File: src/rtl/qam_slicer_seq.sv
// rtl/qam_slicer_seq.sv - sequencer, pipeline shadow and output FIFO for the 16-QAM slicer
// Optional QAM_SLICER_SEQ_STATS_EN adds sym_cnt and ovf_seen outputs.
module qam_slicer_seq #(
  parameter int width_in  = 18,
  parameter int width_out = 16,
  parameter int DEPTH     = 4,
  parameter int FRAME_LEN = 256
) (
  input  logic                        clk,
  input  logic                        rst_n,
  input  logic                        en,
  input  logic                        in_valid,
  output logic                        in_ready,
  input  logic signed [width_in-1:0]  x_in,
  input  logic signed [width_in-1:0]  y_in,
  output logic signed [width_in-1:0]  sl_x,
  output logic signed [width_in-1:0]  sl_y,
  output logic                        sl_start,
  input  logic signed [width_out-1:0] sl_x_out,
  input  logic signed [width_out-1:0] sl_y_out,
  input  logic signed [width_out-1:0] sl_phi,
  output logic                        out_valid,
  input  logic                        out_ready,
  output logic signed [width_out-1:0] x_out,
  output logic signed [width_out-1:0] y_out,
  output logic signed [width_out-1:0] phi_out,
  output logic                        out_last,
  output logic                        busy
`ifdef QAM_SLICER_SEQ_STATS_EN
  ,
  output logic [31:0]                 sym_cnt,
  output logic                        ovf_seen
`endif
);

  localparam int FW = (FRAME_LEN > 1) ? $clog2(FRAME_LEN) : 1;
  localparam int AW = $clog2(DEPTH);
  localparam int CW = $clog2(DEPTH) + 1;
  localparam int EW = 3 * width_out + 1;
  localparam logic [FW-1:0] FLAST  = FW'(FRAME_LEN - 1);
  localparam logic [CW-1:0] CDEPTH = CW'(DEPTH);

  typedef enum logic [1:0] {IDLE, RUN, DRAIN} state_t;

  state_t          state, state_nx;
  logic            v1, v2, l1, l2;
  logic [FW-1:0]   fcnt;
  logic [AW-1:0]   wr_ptr, rd_ptr;
  logic [CW-1:0]   fifo_cnt;
  logic [EW-1:0]   mem [DEPTH];
  logic [EW-1:0]   head;
  logic            adv, accept, push, pop, last_acc;

  assign sl_x = x_in;
  assign sl_y = y_in;

  // The slicer only advances when stage 2 has somewhere to go.
  always_comb begin
    out_valid = (fifo_cnt != '0);
    pop       = out_valid & out_ready;
    adv       = ~v2 | (fifo_cnt < CDEPTH) | pop;
    sl_start  = adv & (state != IDLE);
    in_ready  = sl_start & (state == RUN);
    accept    = in_valid & in_ready;
    push      = sl_start & v2;
    last_acc  = accept & (fcnt == FLAST);
    busy      = (state != IDLE);
  end

  always_comb begin
    state_nx = state;
    case (state)
      IDLE:    if (en) state_nx = RUN;
      RUN:     if (last_acc || !en) state_nx = DRAIN;
      DRAIN:   if (!v1 && !v2) state_nx = IDLE;
      default: state_nx = IDLE;
    endcase
  end

  always_ff @(posedge clk or negedge rst_n) begin
    if (!rst_n) begin
      state    <= IDLE;
      v1       <= 1'b0;
      v2       <= 1'b0;
      l1       <= 1'b0;
      l2       <= 1'b0;
      fcnt     <= '0;
      wr_ptr   <= '0;
      rd_ptr   <= '0;
      fifo_cnt <= '0;
    end else begin
      state <= state_nx;
      if (state == IDLE && en)
        fcnt <= '0;
      else if (accept)
        fcnt <= fcnt + 1'b1;
      if (sl_start) begin
        v1 <= accept;
        v2 <= v1;
        l1 <= last_acc;
        l2 <= l1;
      end
      if (push) wr_ptr <= wr_ptr + 1'b1;
      if (pop)  rd_ptr <= rd_ptr + 1'b1;
      case ({push, pop})
        2'b10:   fifo_cnt <= fifo_cnt + 1'b1;
        2'b01:   fifo_cnt <= fifo_cnt - 1'b1;
        default: fifo_cnt <= fifo_cnt;
      endcase
    end
  end

  // Storage needs no reset: the head is masked whenever the FIFO is empty.
  always_ff @(posedge clk) begin
    if (push) mem[wr_ptr] <= {sl_x_out, sl_y_out, sl_phi, l2};
  end

  always_comb begin
    head     = mem[rd_ptr];
    x_out    = out_valid ? head[3*width_out -: width_out] : '0;
    y_out    = out_valid ? head[2*width_out -: width_out] : '0;
    phi_out  = out_valid ? head[width_out -: width_out]   : '0;
    out_last = out_valid & head[0];
  end

`ifdef QAM_SLICER_SEQ_STATS_EN
  always_ff @(posedge clk or negedge rst_n) begin
    if (!rst_n) begin
      sym_cnt  <= '0;
      ovf_seen <= 1'b0;
    end else begin
      if (pop) sym_cnt <= sym_cnt + 32'd1;
      if (in_valid && state == RUN && !in_ready) ovf_seen <= 1'b1;
    end
  end
`endif

endmodule

File: config.mk
export PLATFORM = asap7
export DESIGN_NAME = qam_slicer_seq
export DESIGN_NICKNAME = d
export VERILOG_FILES = /design/src/rtl/qam_slicer_seq.sv
export SDC_FILE = /design/constraint.sdc
export NUM_CORES = 1
export LEC_CHECK = 0
export ABC_AREA = 0
export CELL_PAD_IN_SITES_DETAIL_PLACEMENT = 1
export CELL_PAD_IN_SITES_GLOBAL_PLACEMENT = 1
export CORE_UTILIZATION = 45
export CORNER = TC
export CTS_CLUSTER_DIAMETER = 30
export CTS_CLUSTER_SIZE = 12
export DETAILED_ROUTE_END_ITERATION = 8
export DONT_BUFFER_PORTS = 1
export GPL_TIMING_DRIVEN = 1
export PLACE_DENSITY_LB_ADDON = 0.1
export SLEW_MARGIN = 20
export SYNTH_ARGS = -nofsm -noshare
export SYNTH_HDL_FRONTEND = slang
export SYNTH_SLANG_ARGS = --single-unit
File: constraint.sdc
# times in ps, capacitances in fF
create_clock -name clk -period 270 [get_ports clk]
set_input_delay 0 -clock clk [delete_from_list [all_inputs] [get_ports clk]]
set_output_delay 0 -clock clk [all_outputs]
set_load 2 [all_outputs]
* Yosys cells after proc, flatten, opt, wreduce, memory -nomap -nowiden *
Memories as Yosys holds them, arrays and structs flattened.
Cells that the tools add are included.

word-level totals
  register bits after elaboration = 21
  RAM bits = 196
  output and inout bits = 89
  word-level logic and storage cells = 58
  memories kept = 1

memories
  name  depth  width  rd ports  clocked after Yosys merged registers in  wr ports  line  source
  mem   4      49     1         0                                        1         50    logic [EW-1:0] mem [DEPTH];

operators by class
  $add $sub $neg = 5
  $lt $le $gt $ge = 1
  equal/unequal tests = 8
  mux-type cells = 12
  bitwise gates (word level) = 10
  reductions and logical operators = 12

operator list
  kind                                                                     number
  16-bit 2-to-1 mux                                                        3
  8-bit 2-to-1 mux                                                         2
  8-bit by 1-bit adder with 8-bit output, second input constant            1
  8-bit == test, second input constant                                     1
  1-bit bitwise AND                                                        7
  2-bit 2-to-1 mux                                                         3
  2-bit case mux with 3 select lines                                       1
  3-bit case mux with 2 select lines                                       1
  2-bit nonzero test                                                       3
  2-bit by 1-bit adder with 2-bit output, second input constant            2
  2-bit by 1-bit == test with 1-bit output, second input constant          2
  2-bit == test, second input constant                                     2
  2-bit inequality test, second input constant                             2
  3-bit by 1-bit adder with 3-bit output, second input constant            1
  1-bit zero test                                                          3
  3-bit less-than comparator, second input constant                        1
  3-bit AND reduction                                                      1
  3-bit nonzero test                                                       1
  3-bit by 1-bit subtractor with 3-bit output, second input constant       1
  1-bit logical AND                                                        2
  2-bit zero test                                                          1
  1-bit 2-to-1 mux                                                         2
  2-bit by 1-bit inequality test with 1-bit output, second input constant  1
  1-bit OR                                                                 2
  2 further kinds                                                          2

* Longest topological paths before layout *
Gate-level depths: netlist of the first run.

  depth after elaboration = 10
  mapped depth = 7

* Least setup slack after synthesis of the first run *
No wires, ideal clock.

  path type = flip-flop to flip-flop
  start = register v2
  end = register state[1]
  arrival = 247.3 ps
  required time = 244.2 ps
  path slack = -3.1 ps
  stages on the path, launching flop included = 6
  period minus slack after synthesis = 273.1 ps
  path through = DFFASRHQNx1 -> NOR3x2 -> OR5x1 -> BUFx6f -> OR5x1 -> AOI22x1

between the ends
  cells in the longest elaborated chain, start to end = 10
  elaborated cells on any way between the ends = 13

ends and longest elaborated chain
  what                                                               line  source
  from (decl)                                                        46    logic v1, v2, l1, l2;
  from (signal assigned)                                             99    v2 <= v1;
  1-bit NOT                                                          61    adv = ~v2 | (fifo_cnt < CDEPTH) | pop;
  1-bit OR (2 in series)                                             61
  1-bit bitwise AND                                                  62    sl_start = adv & (state != IDLE);
  1-bit bitwise AND                                                  63    in_ready = sl_start & (state == RUN);
  1-bit bitwise AND                                                  64    accept = in_valid & in_ready;
  1-bit bitwise AND                                                  66    last_acc = accept & (fcnt == FLAST);
  1-bit logical OR                                                   74    RUN: if (last_acc || !en) state_nx = DRAIN;
  2-bit by 1-bit inequality test with 1-bit output (no source line)  -
  3-bit AND reduction (no source line) (*)                           -
  to (signal assigned)                                               92    state <= state_nx;
  to (decl)                                                          45    state_t state, state_nx;

Mark *: on every way between the ends. The rest lies on a longest branch, timed or not.
A chain may end at the register's enable or synchronous reset.

* Final worst setup path of the first run *
  start = register rd_ptr[0]
  end = output x_out[2]

between the ends
  cells in the longest elaborated chain, start to end = 2

ends and longest elaborated chain
  what                    line  source
  from (decl)             48    logic [AW-1:0] wr_ptr, rd_ptr;
  from (signal assigned)  104   if (pop) rd_ptr <= rd_ptr + 1'b1;
  memory 4 x 49 bit       -
  16-bit 2-to-1 mux       120   x_out = out_valid ? head[3*width_out -: width_out] : '0;
  to (decl)               24    output logic signed [width_out-1:0] x_out,

No other way between the ends.

==> results of run 1 <==
## per-stage QoR
step | setup TNS (ps) | instance area, µm² | std cells
global route | -2340 | 188 | 1634
finish | -1699 | 188 | 1634
floorplan | -127 | 148 | 1182
CTS | -1671 | 174 | 1540
global placement | -4.01 | 148 | 1238
detailed placement | -142 | 148 | 1238
## cells in the final DEF, fill, tap and decap left out, drive strengths merged, types with 3 or more instances in the layout
master / n
AND2: 5
AND3: 11
AND4: 5
AO21: 198
AOI21: 4
BUF: 440
DFFASRHQN: 21
DFFHQN: 196
INV: 112
NAND2: 107
NOR2: 195
OA21: 56
OA211: 99
OAI21: 7
OR2: 3
OR3: 4
OR4: 3
OR5: 3
TIEHI: 21
XNOR2: 5
## layout make-up
type | instances | area [µm²]
multi-input cells | 711 | 69.2
inverters | 112 | 4.94
well taps | 132 | 3.85
tie cells | 21 | 0.919
fillers | 2313 | 133
flip-flops and latches | 217 | 65.1
clock inverters | 1 | 0.321
clock buffers | 27 | 4.10
repair buffers | 413 | 39.8
## repair_timing
action,4_1_cts,5_1_grt
hold buffers,257,57
resized for setup,56,109
endpoints found under the hold margin,234,54
endpoints found under the setup margin,159,186
setup buffers,10,14
gates cloned,7,24
pin swaps,5,12
## metal layers
metal / vias up / wire [µm] / GRT usage [%] / share of wire (%)
M2: 6242 / 1490 / 22.1 / 39
M6: 0 / 1 / 0.0776 / 0.026
M1: 4419 / - / - / -
M7: - / 0 / 0 / 0
M4: 141 / 290 / 2.55 / 7.6
M3: 478 / 1930 / 21.0 / 50
M5: 10 / 111 / 2.22 / 2.9
## path summary, 6_finish.rpt
kind / start / end / cells past startpoint
max in group asynchronous: rst_n / v2 / 7
min: y_in[1] / sl_y[1] / 0
max: rd_ptr[0] / x_out[2] / 6
min reg2reg: l1 / l1 / 1
min in group asynchronous: rst_n / v1 / 7
max reg2reg: fifo_cnt[2] / mem[1][2] / 9
## report_power, final
group	internal [W]	leakage (nW)	switching [W]
logic	0.00162	112	0.00129
registers	0.00182	48.5	0.000398
clock network	0.000288	5.62	0.000320
## critical path, delay by kind of cell, from the launching register on
| kind | cells | cell delay, ps |
|---|---|---|
| buffers and inverters | 3 | 72 |
| flip-flops | 1 | 64 |
| AO/OA/AOI/OAI | 2 | 64 |
| AND/OR/NAND/NOR | 1 | 9 |
## flip-flops by register name (all words and copies together) (netlist names)
register,cells
v1,1
rd_ptr,2
l1,1
wr_ptr,2
state,2
l2,1
fifo_cnt,3
fcnt,8
mem,196
v2,1
## cells by family (layout without fill, tap and decap cells)
logic type	Yosys count	after routing	share of synthesized area, %
and+or+nand+nor	339	339	20.6
DFF	217	217	44.2
buffers and inverters	233	553	10.0
other	1	21	0.0297
xor gates and xnor gates	5	5	0.544
AOI/OAI and AO/OA	367	367	24.7
==> results.py, run 1 <==
metrics = {
    "detailed_routing": {
        "vias_per_cell": 6.91,
        "vias": 11300,
        "totalWireLength_um": 3830,
        "drc": 0,
        "drtIter0Drc": 161,
        "antenna_left": 0,
        "wl_per_cell_um": 2.34,
        "drt_pass1_iterations": 3,
    },
    "clock_tree": {
        "clk_pin_slew_ps": 18,
        "cts_sinks": 217,
        "htree_levels": 1,
        "cts_buffer_depth": 3,
        "root_buffer": "BUFx4",
        "cts_tree": "done",
        "cts_made_buffers": 22,
        "clock_latency_ps": 96,
    },
    "run": {
        "drv_cap": 0,
    },
    "logic_synthesis": {
        "synth_area_leaders": "DFFHQNx1 (39%), AO21x1 (12%), NOR2x1 (12%), OA211x2 (7.8%), NAND2x1 (6.4%)",
        "synth_most_common_cell": "AO21x1",
        "synthCells": 1162,
        "synthesis.area_um2": 147,
        "synth.avg_cell_area_um2": 0.127,
        "synthDistinctLibCells": 33,
        "synth_largest_area_cell": "DFFHQNx1",
        "synthArstFlopShare_pct": 9.68,
        "ys.flop_type": "DFFHQNx1",
        "netlist.area_leader.share_pct": 38.8,
        "yosysWarnings": 1,
        "synth_seq_cells": 217,
        "synth-seq-area-share_pct": 44.2,
        "synthTopCellsByCount": "AO21x1 (198), DFFHQNx1 (196), NOR2x1 (195), INVx1 (112), NAND2x1 (107)",
    },
    "run_status": {
        "violations": "setup timing",
        "status": "finished with violations",
    },
    "final_layout": {
        "finalNetCount": 1587,
        "areaGrowthSynthToFinish_pct": 27.8,
        "final_core_util_pct": 58.6,
        "drive_gt1_share_pct": 43.2,
        "diodes": 0,
    },
    "die": {
        "fp.coreArea_um2": 321,
        "io_pins": 178,
        "die_x_um": 20.1,
        "die_area_um2": 404,
        "die_y_um": 20.1,
        "num_rows": 66,
        "start_util_pct": 45.8,
    },
    "setup_path": {
        "reg2reg_setup_slack_ps": -1,
        "cpMaxStageDelayCell": "DFFASRHQNx1",
        "crit_path_max_incr_delay_ps": 64,
        "arrival_ps": 310,
        "critPathCaptureType": "output pin",
        "crit_path_cell_trace": "BUFx3 -> BUFx6f -> BUFx12f -> NAND2x1 -> OA211x2 -> OA21x2",
        "crit_fanout": 7,
        "required_ps": 270,
        "critPathKind": "flop to output pin",
        "crit_path_start_kind": "flop",
    },
    "placement": {
        "numPortBuffers": 0,
        "place_hpwl_um": 1860,
        "place_ws_ps": -5.05,
        "gp_congestion": 0.523,
    },
    "timing": {
        "skew_ps": 8.04,
        "post-route-period-util_pct": 115,
        "worstMarginPinSlew_ps": 99.8,
        "hold_violations": 0,
        "worst_slack_ps": -40.2,
        "min_period_ps": 310,
        "setup_viol": 57,
        "max_freq_mhz": 3220,
        "maxSlewViolCount": 0,
        "rsz0062_at_grt": "true",
        "relSlewSlack_pct": 68.8,
        "holdWs_ps": 0.0411,
    },
    "pwr": {
        "p_leak_nw": 166,
        "p_per_area_mw_per_mm2": 30500,
        "p_total_w": 0.00574,
        "peakVddDrop_mv": 6.84,
    },
    "global_routing": {
        "grt_usage_pct": 9.88,
        "grt-ovfl-total": 0,
        "grt_pass1_vias": 10300,
        "grt_max_degree": 51,
        "grt_pass1_wl_um": 5240,
    },
    "min_path": {
        "min_path_type": "input pin to output pin",
    },
}
Power figures use the tool's default switching activity.
==> inputs of run 2 (changes only) <==
Settings changed: PLACE_DENSITY_LB_ADDON 0.1 to 0.2, SKIP_CTS_REPAIR_TIMING set to 1.
==> results.py, run 2 (synthesized netlist as in run 1, its figures left out) <==
metrics = {
    "placement": {
        "place_hpwl_um": 1770,
        "placed_cells": 1236,
        "numPortBuffers": 0,
        "gp_congestion": 0.524,
    },
    "die": {
        "die_y_um": 20.1,
        "die_x_um": 20.1,
        "start_util_pct": 45.8,
        "fp.coreArea_um2": 321,
        "die_area_um2": 404,
        "io_pins": 178,
        "num_rows": 66,
    },
    "timing": {
        "relSlewSlack_pct": 69.6,
        "rsz0062_at_grt": "true",
        "hold_violations": 54,
        "worstMarginPinSlew_ps": 97.3,
        "skew_ps": 6.19,
        "holdWs_ps": -90.2,
        "post-route-period-util_pct": 116,
        "maxSlewViolCount": 0,
        "finalSetupTns_ps": -2030,
        "setup_viol": 106,
        "max_freq_mhz": 3200,
        "min_period_ps": 313,
        "worst_slack_ps": -42.8,
    },
    "final_layout": {
        "layout_common_cells": "BUFx2 (268), AO21x1 (198), DFFHQNx1 (196)",
        "nFillCells": 2225,
        "largest_reg_flops": 196,
        "final_core_util_pct": 58.6,
        "drive_gt1_share_pct": 44.4,
        "areaGrowthSynthToFinish_pct": 27.8,
        "finalNetCount": 1533,
        "regMostFlops": "mem",
        "mostFrequentLayoutCell": "BUFx2",
        "seq_area_um2": 65.1,
        "multi_input_area_um2": 72.0,
        "top_regs": "mem: 196 flops, fcnt: 8 flops, fifo_cnt: 3 flops",
        "instances_no_fill": 1579,
        "diodes": 0,
    },
    "detailed_routing": {
        "drc": 0,
        "totalWireLength_um": 3710,
        "drtIter0Drc": 265,
        "antenna_left": 0,
        "vias_per_cell": 7.04,
        "wl_per_cell_um": 2.35,
        "drt_pass1_iterations": 3,
        "vias": 11100,
    },
    "pwr": {
        "p_total_w": 0.00585,
        "p_leak_nw": 169,
        "peakVddDrop_mv": 7.01,
        "p_per_area_mw_per_mm2": 31100,
    },
    "run_status": {
        "violations": "hold timing, setup timing",
        "status": "finished with violations",
    },
    "setup_path": {
        "critPathKind": "flop to output pin",
        "crit_path_start_kind": "flop",
        "crit_fanout": 9,
        "required_ps": 270,
        "critPathCaptureType": "output pin",
        "arrival_ps": 313,
    },
    "clock_tree": {
        "clock_latency_ps": 95,
        "cts_sinks": 217,
        "cts_made_buffers": 22,
        "htree_levels": 1,
        "root_buffer": "BUFx4",
        "clk_pin_slew_ps": 18,
        "cts_tree": "done",
        "cts_buffer_depth": 3,
    },
    "global_routing": {
        "grt_pass1_wl_um": 4320,
        "grt-ovfl-total": 0,
        "grt_pass1_vias": 8706,
        "grt_max_degree": 145,
        "grt-busiest-layer": "M2",
        "use_m4_pct": 2.95,
        "grtUsagem3_pct": 16.3,
        "m2_usage_pct": 17.7,
        "grt_usage_pct": 8.03,
    },
    "run": {
        "drv_cap": 0,
    },
    "min_path": {
        "min_path_type": "input pin to flop",
    },
}
==> run 2: cell types whose count changed in the layout (fill, tap and decap cells not counted), moves of 2 or more <==
cell / before / now
BUFx12f: 27 / 31
BUFx16f: 4 / 7
BUFx2: 319 / 268
BUFx4f: 13 / 9
BUFx6f: 28 / 17
BUFx8: 20 / 22
NAND2x1: 104 / 72
NAND2x2: 3 / 35
NOR2x1: 170 / 157
NOR2x2: 25 / 38
==> run 2: power breakdown <==
part	switching (W)	internal, W	leakage (nW)	total [W]
Clock	0.000317	0.000288	5.60	0.000605
Combinational	0.00132	0.00166	115	0.00298
Sequential	0.000440	0.00182	48.5	0.00226
Total	0.00208	0.00377	169	0.00585
==> run 2: worst paths after layout <==
check                              to  slack, ps  cells past startpoint    startpoint
max                         x_out[10]        -43                      6     rd_ptr[0]
min                        mem[3][45]        -90                      1  sl_x_out[12]
max reg2reg                mem[3][46]         -8                      7      state[1]
min reg2reg                   fcnt[4]         57                      1       fcnt[4]
max in group asynchronous          l2        225                      7         rst_n
min in group asynchronous          v1         14                      7         rst_n
==> run 2: area by class of cell <==
| type | count | area share (%) |
|---|---|---|
| multi-input combinational | 711 | 38.2 |
| clock buffer | 26 | 2.15 |
| inverter | 112 | 2.65 |
| sequential | 217 | 34.6 |
| clock inverter | 1 | 0.170 |
| tap | 132 | 2.04 |
| timing repair buffer | 359 | 19.7 |
| tie | 21 | 0.488 |
==> run 2: metrics by stage <==
step                hold slack, ps  instance area, µm²  setup slack, ps
finish                       -90.2                 188            -42.8
global route                 -96.6                 188            -55.4
CTS                           -125                 153            -70.6
detailed placement           -20.7                 148             6.92
global placement             -20.5                 148             9.21
floorplan                    -21.2                 148            -1.99
==> run 2: layer usage <==
layer | up-vias | wire length [µm]
M3 | 472 | 1910
M2 | 6178 | 1440
M6 | 0 | 1
M7 | - | 0
M5 | 12 | 95
M4 | 144 | 264
M1 | 4309 | -
==> run 2: worst max-delay path: stages, from the launching register on <==
cell,delay [ps]
DFFASRHQNx1,64
BUFx6f,27
BUFx4f,23
BUFx16f,24
NAND2x1,9
OA211x2,37
OA21x2,28
==> inputs of run 3 (changes only) <==
Settings changed: REMOVE_ABC_BUFFERS set to 1.
==> results.py, run 3 (synthesized netlist as in run 1, its figures left out) <==
metrics = {
    "run_status": {
        "status": "finished with violations",
        "violations": "hold timing, setup timing",
    },
    "pwr": {
        "switchingPower_w": 0.00196,
        "p_leak_nw": 158,
        "power_frac_seq_pct": 39.6,
        "peakVddDrop_mv": 6.02,
        "p_comb_share_pct": 49.7,
        "pwr-share-clk_pct": 10.8,
        "p_per_area_mw_per_mm2": 30900,
        "p_total_w": 0.00562,
        "p_int_w": 0.00366,
        "swShare_pct": 34.8,
    },
    "detailed_routing": {
        "vias_per_cell": 6.87,
        "antenna_left": 0,
        "drc": 0,
        "drtIter0Drc": 195,
        "vias": 10800,
        "drt_pass1_iterations": 3,
        "wl_per_cell_um": 2.27,
        "totalWireLength_um": 3580,
    },
    "global_routing": {
        "use_m4_pct": 3.79,
        "grt_pass1_wl_um": 4530,
        "grt_pass1_vias": 8577,
        "grt-ovfl-total": 0,
        "grt_max_degree": 51,
        "m2_usage_pct": 19.4,
        "grt_usage_pct": 8.54,
        "grtUsagem3_pct": 15.3,
        "grt-busiest-layer": "M2",
    },
    "min_path": {
        "min_path_type": "input pin to flop",
        "hold_end": "v1",
        "whs_path_depth": 3,
        "min_from": "in_valid",
    },
    "final_layout": {
        "finalNetCount": 1525,
        "nFillCells": 2299,
        "largest_reg_flops": 196,
        "final_core_util_pct": 56.6,
        "diodes": 0,
        "areaGrowthSynthToFinish_pct": 23.3,
        "layout_common_cells": "BUFx2 (268), AO21x1 (198), DFFHQNx1 (196)",
        "regMostFlops": "mem",
        "mostFrequentLayoutCell": "BUFx2",
        "drive_gt1_share_pct": 40.5,
        "top_regs": "mem: 196 flops, fcnt: 8 flops, fifo_cnt: 3 flops",
    },
    "placement": {
        "numPortBuffers": 0,
        "place_hpwl_um": 1950,
        "gp_congestion": 0.526,
    },
    "die": {
        "die_x_um": 20.1,
        "die_area_um2": 404,
        "io_pins": 178,
        "die_y_um": 20.1,
        "num_rows": 66,
        "fp.coreArea_um2": 321,
        "start_util_pct": 45.8,
    },
    "timing": {
        "hold_violations": 58,
        "worstMarginPinSlew_ps": 108,
        "skew_ps": 7.26,
        "maxSlewViolCount": 0,
        "setup_viol": 78,
        "rsz0062_at_grt": "true",
        "holdWs_ps": -77.1,
        "post-route-period-util_pct": 116,
        "min_period_ps": 313,
        "relSlewSlack_pct": 66.3,
        "max_freq_mhz": 3190,
        "worst_slack_ps": -43.5,
    },
    "clock_tree": {
        "htree_levels": 1,
        "cts_tree": "done",
        "clock_latency_ps": 95,
        "clk_pin_slew_ps": 18,
        "cts_made_buffers": 22,
        "cts_sinks": 217,
        "root_buffer": "BUFx4",
        "cts_buffer_depth": 3,
    },
    "setup_path": {
        "critPathKind": "flop to output pin",
        "crit_path_cell_trace": "BUFx6f -> BUFx5 -> NAND2x1 -> OA211x2 -> OA21x2",
        "cpMaxStageDelayCell": "DFFASRHQNx1",
        "crit_path_start_kind": "flop",
        "critPathCaptureType": "output pin",
        "crit_path_max_incr_delay_ps": 61,
        "timing.rr.start": "state[1]",
        "regToRegEndpoint": "mem[0][36]",
        "path_delay_family": "buffers and inverters",
        "required_ps": 270,
        "arrival_ps": 314,
        "reg2reg_setup_slack_ps": -16,
        "worst-path-buf-inv": 2,
        "crit_fanout": 30,
        "r2r_cells": 6,
    },
    "run": {
        "drv_cap": 0,
    },
}
[run 3: per-layer routing]
metal  part of all wire [%]  routed length [µm]
M3                       47                1680
M4                      7.7                 275
M6                      1.5                  52
M7                        0                   0
M5                      4.6                 166
M2                       39                1400
[run 3: how the worst max path moves through the flow]
stage	cells past startpoint	startpoint	slack (ps)	endpoint
6_report	5	rd_ptr[0]	-43	phi_out[13]
5_1_grt	6	rd_ptr[0]	-57	y_out[11]
2_1_floorplan	4	rd_ptr[0]	-604	phi_out[3]
3_3_place_gp	5	v2	7	mem[3][36]
4_1_cts	5	rd_ptr[0]	-65	phi_out[14]
3_5_place_dp	5	v2	3	mem[3][26]
[run 3: power groups by stage]
stage / sequential, W / clock [W] / combinational, W
6_report: 0.00222 / 0.000605 / 0.00279
5_1_grt: 0.00225 / 0.000644 / 0.00293
4_1_cts: 0.00220 / 0.000614 / 0.00243
3_5_place_dp: 0.00223 / 0 / 0.00242
3_3_place_gp: 0.00223 / 0 / 0.00240
2_1_floorplan: 0.00227 / 0 / 0.00187
[run 3: final cells by class]
type	count	area (µm²)	area share [%]
inverter	112	4.94	2.72
tap	132	3.85	2.12
clock buffer	28	4.17	2.29
clock inverter	1	0.146	0.0802
tie	21	0.919	0.505
multi-input combinational	711	69.1	38.0
sequential	217	65.1	35.8
timing repair buffer	351	33.5	18.4
[run 3: worst reg2reg max path: cells and delay by family (launching register included)]
family	cells	stage delay [ps]
and+or+nand+nor	2	108
DFF	1	62
buffers and inverters	2	56
AOI/OAI and AO/OA	2	51
[run 3: metrics by stage]
stage / area, µm² / setup TNS, ps / hold WS, ps / std cells / setup slack [ps]
finish: 182 / -1989 / -77.1 / 1573 / -43.5
global route: 182 / -3179 / -84.2 / 1573 / -57.1
CTS: 154 / -2941 / -127 / 1275 / -65.4
detailed placement: 149 / 0 / -20.8 / 1246 / 2.91
global placement: 149 / 0 / -20.7 / 1246 / 7.02
floorplan: 138 / -84495 / -21.2 / 1061 / -604
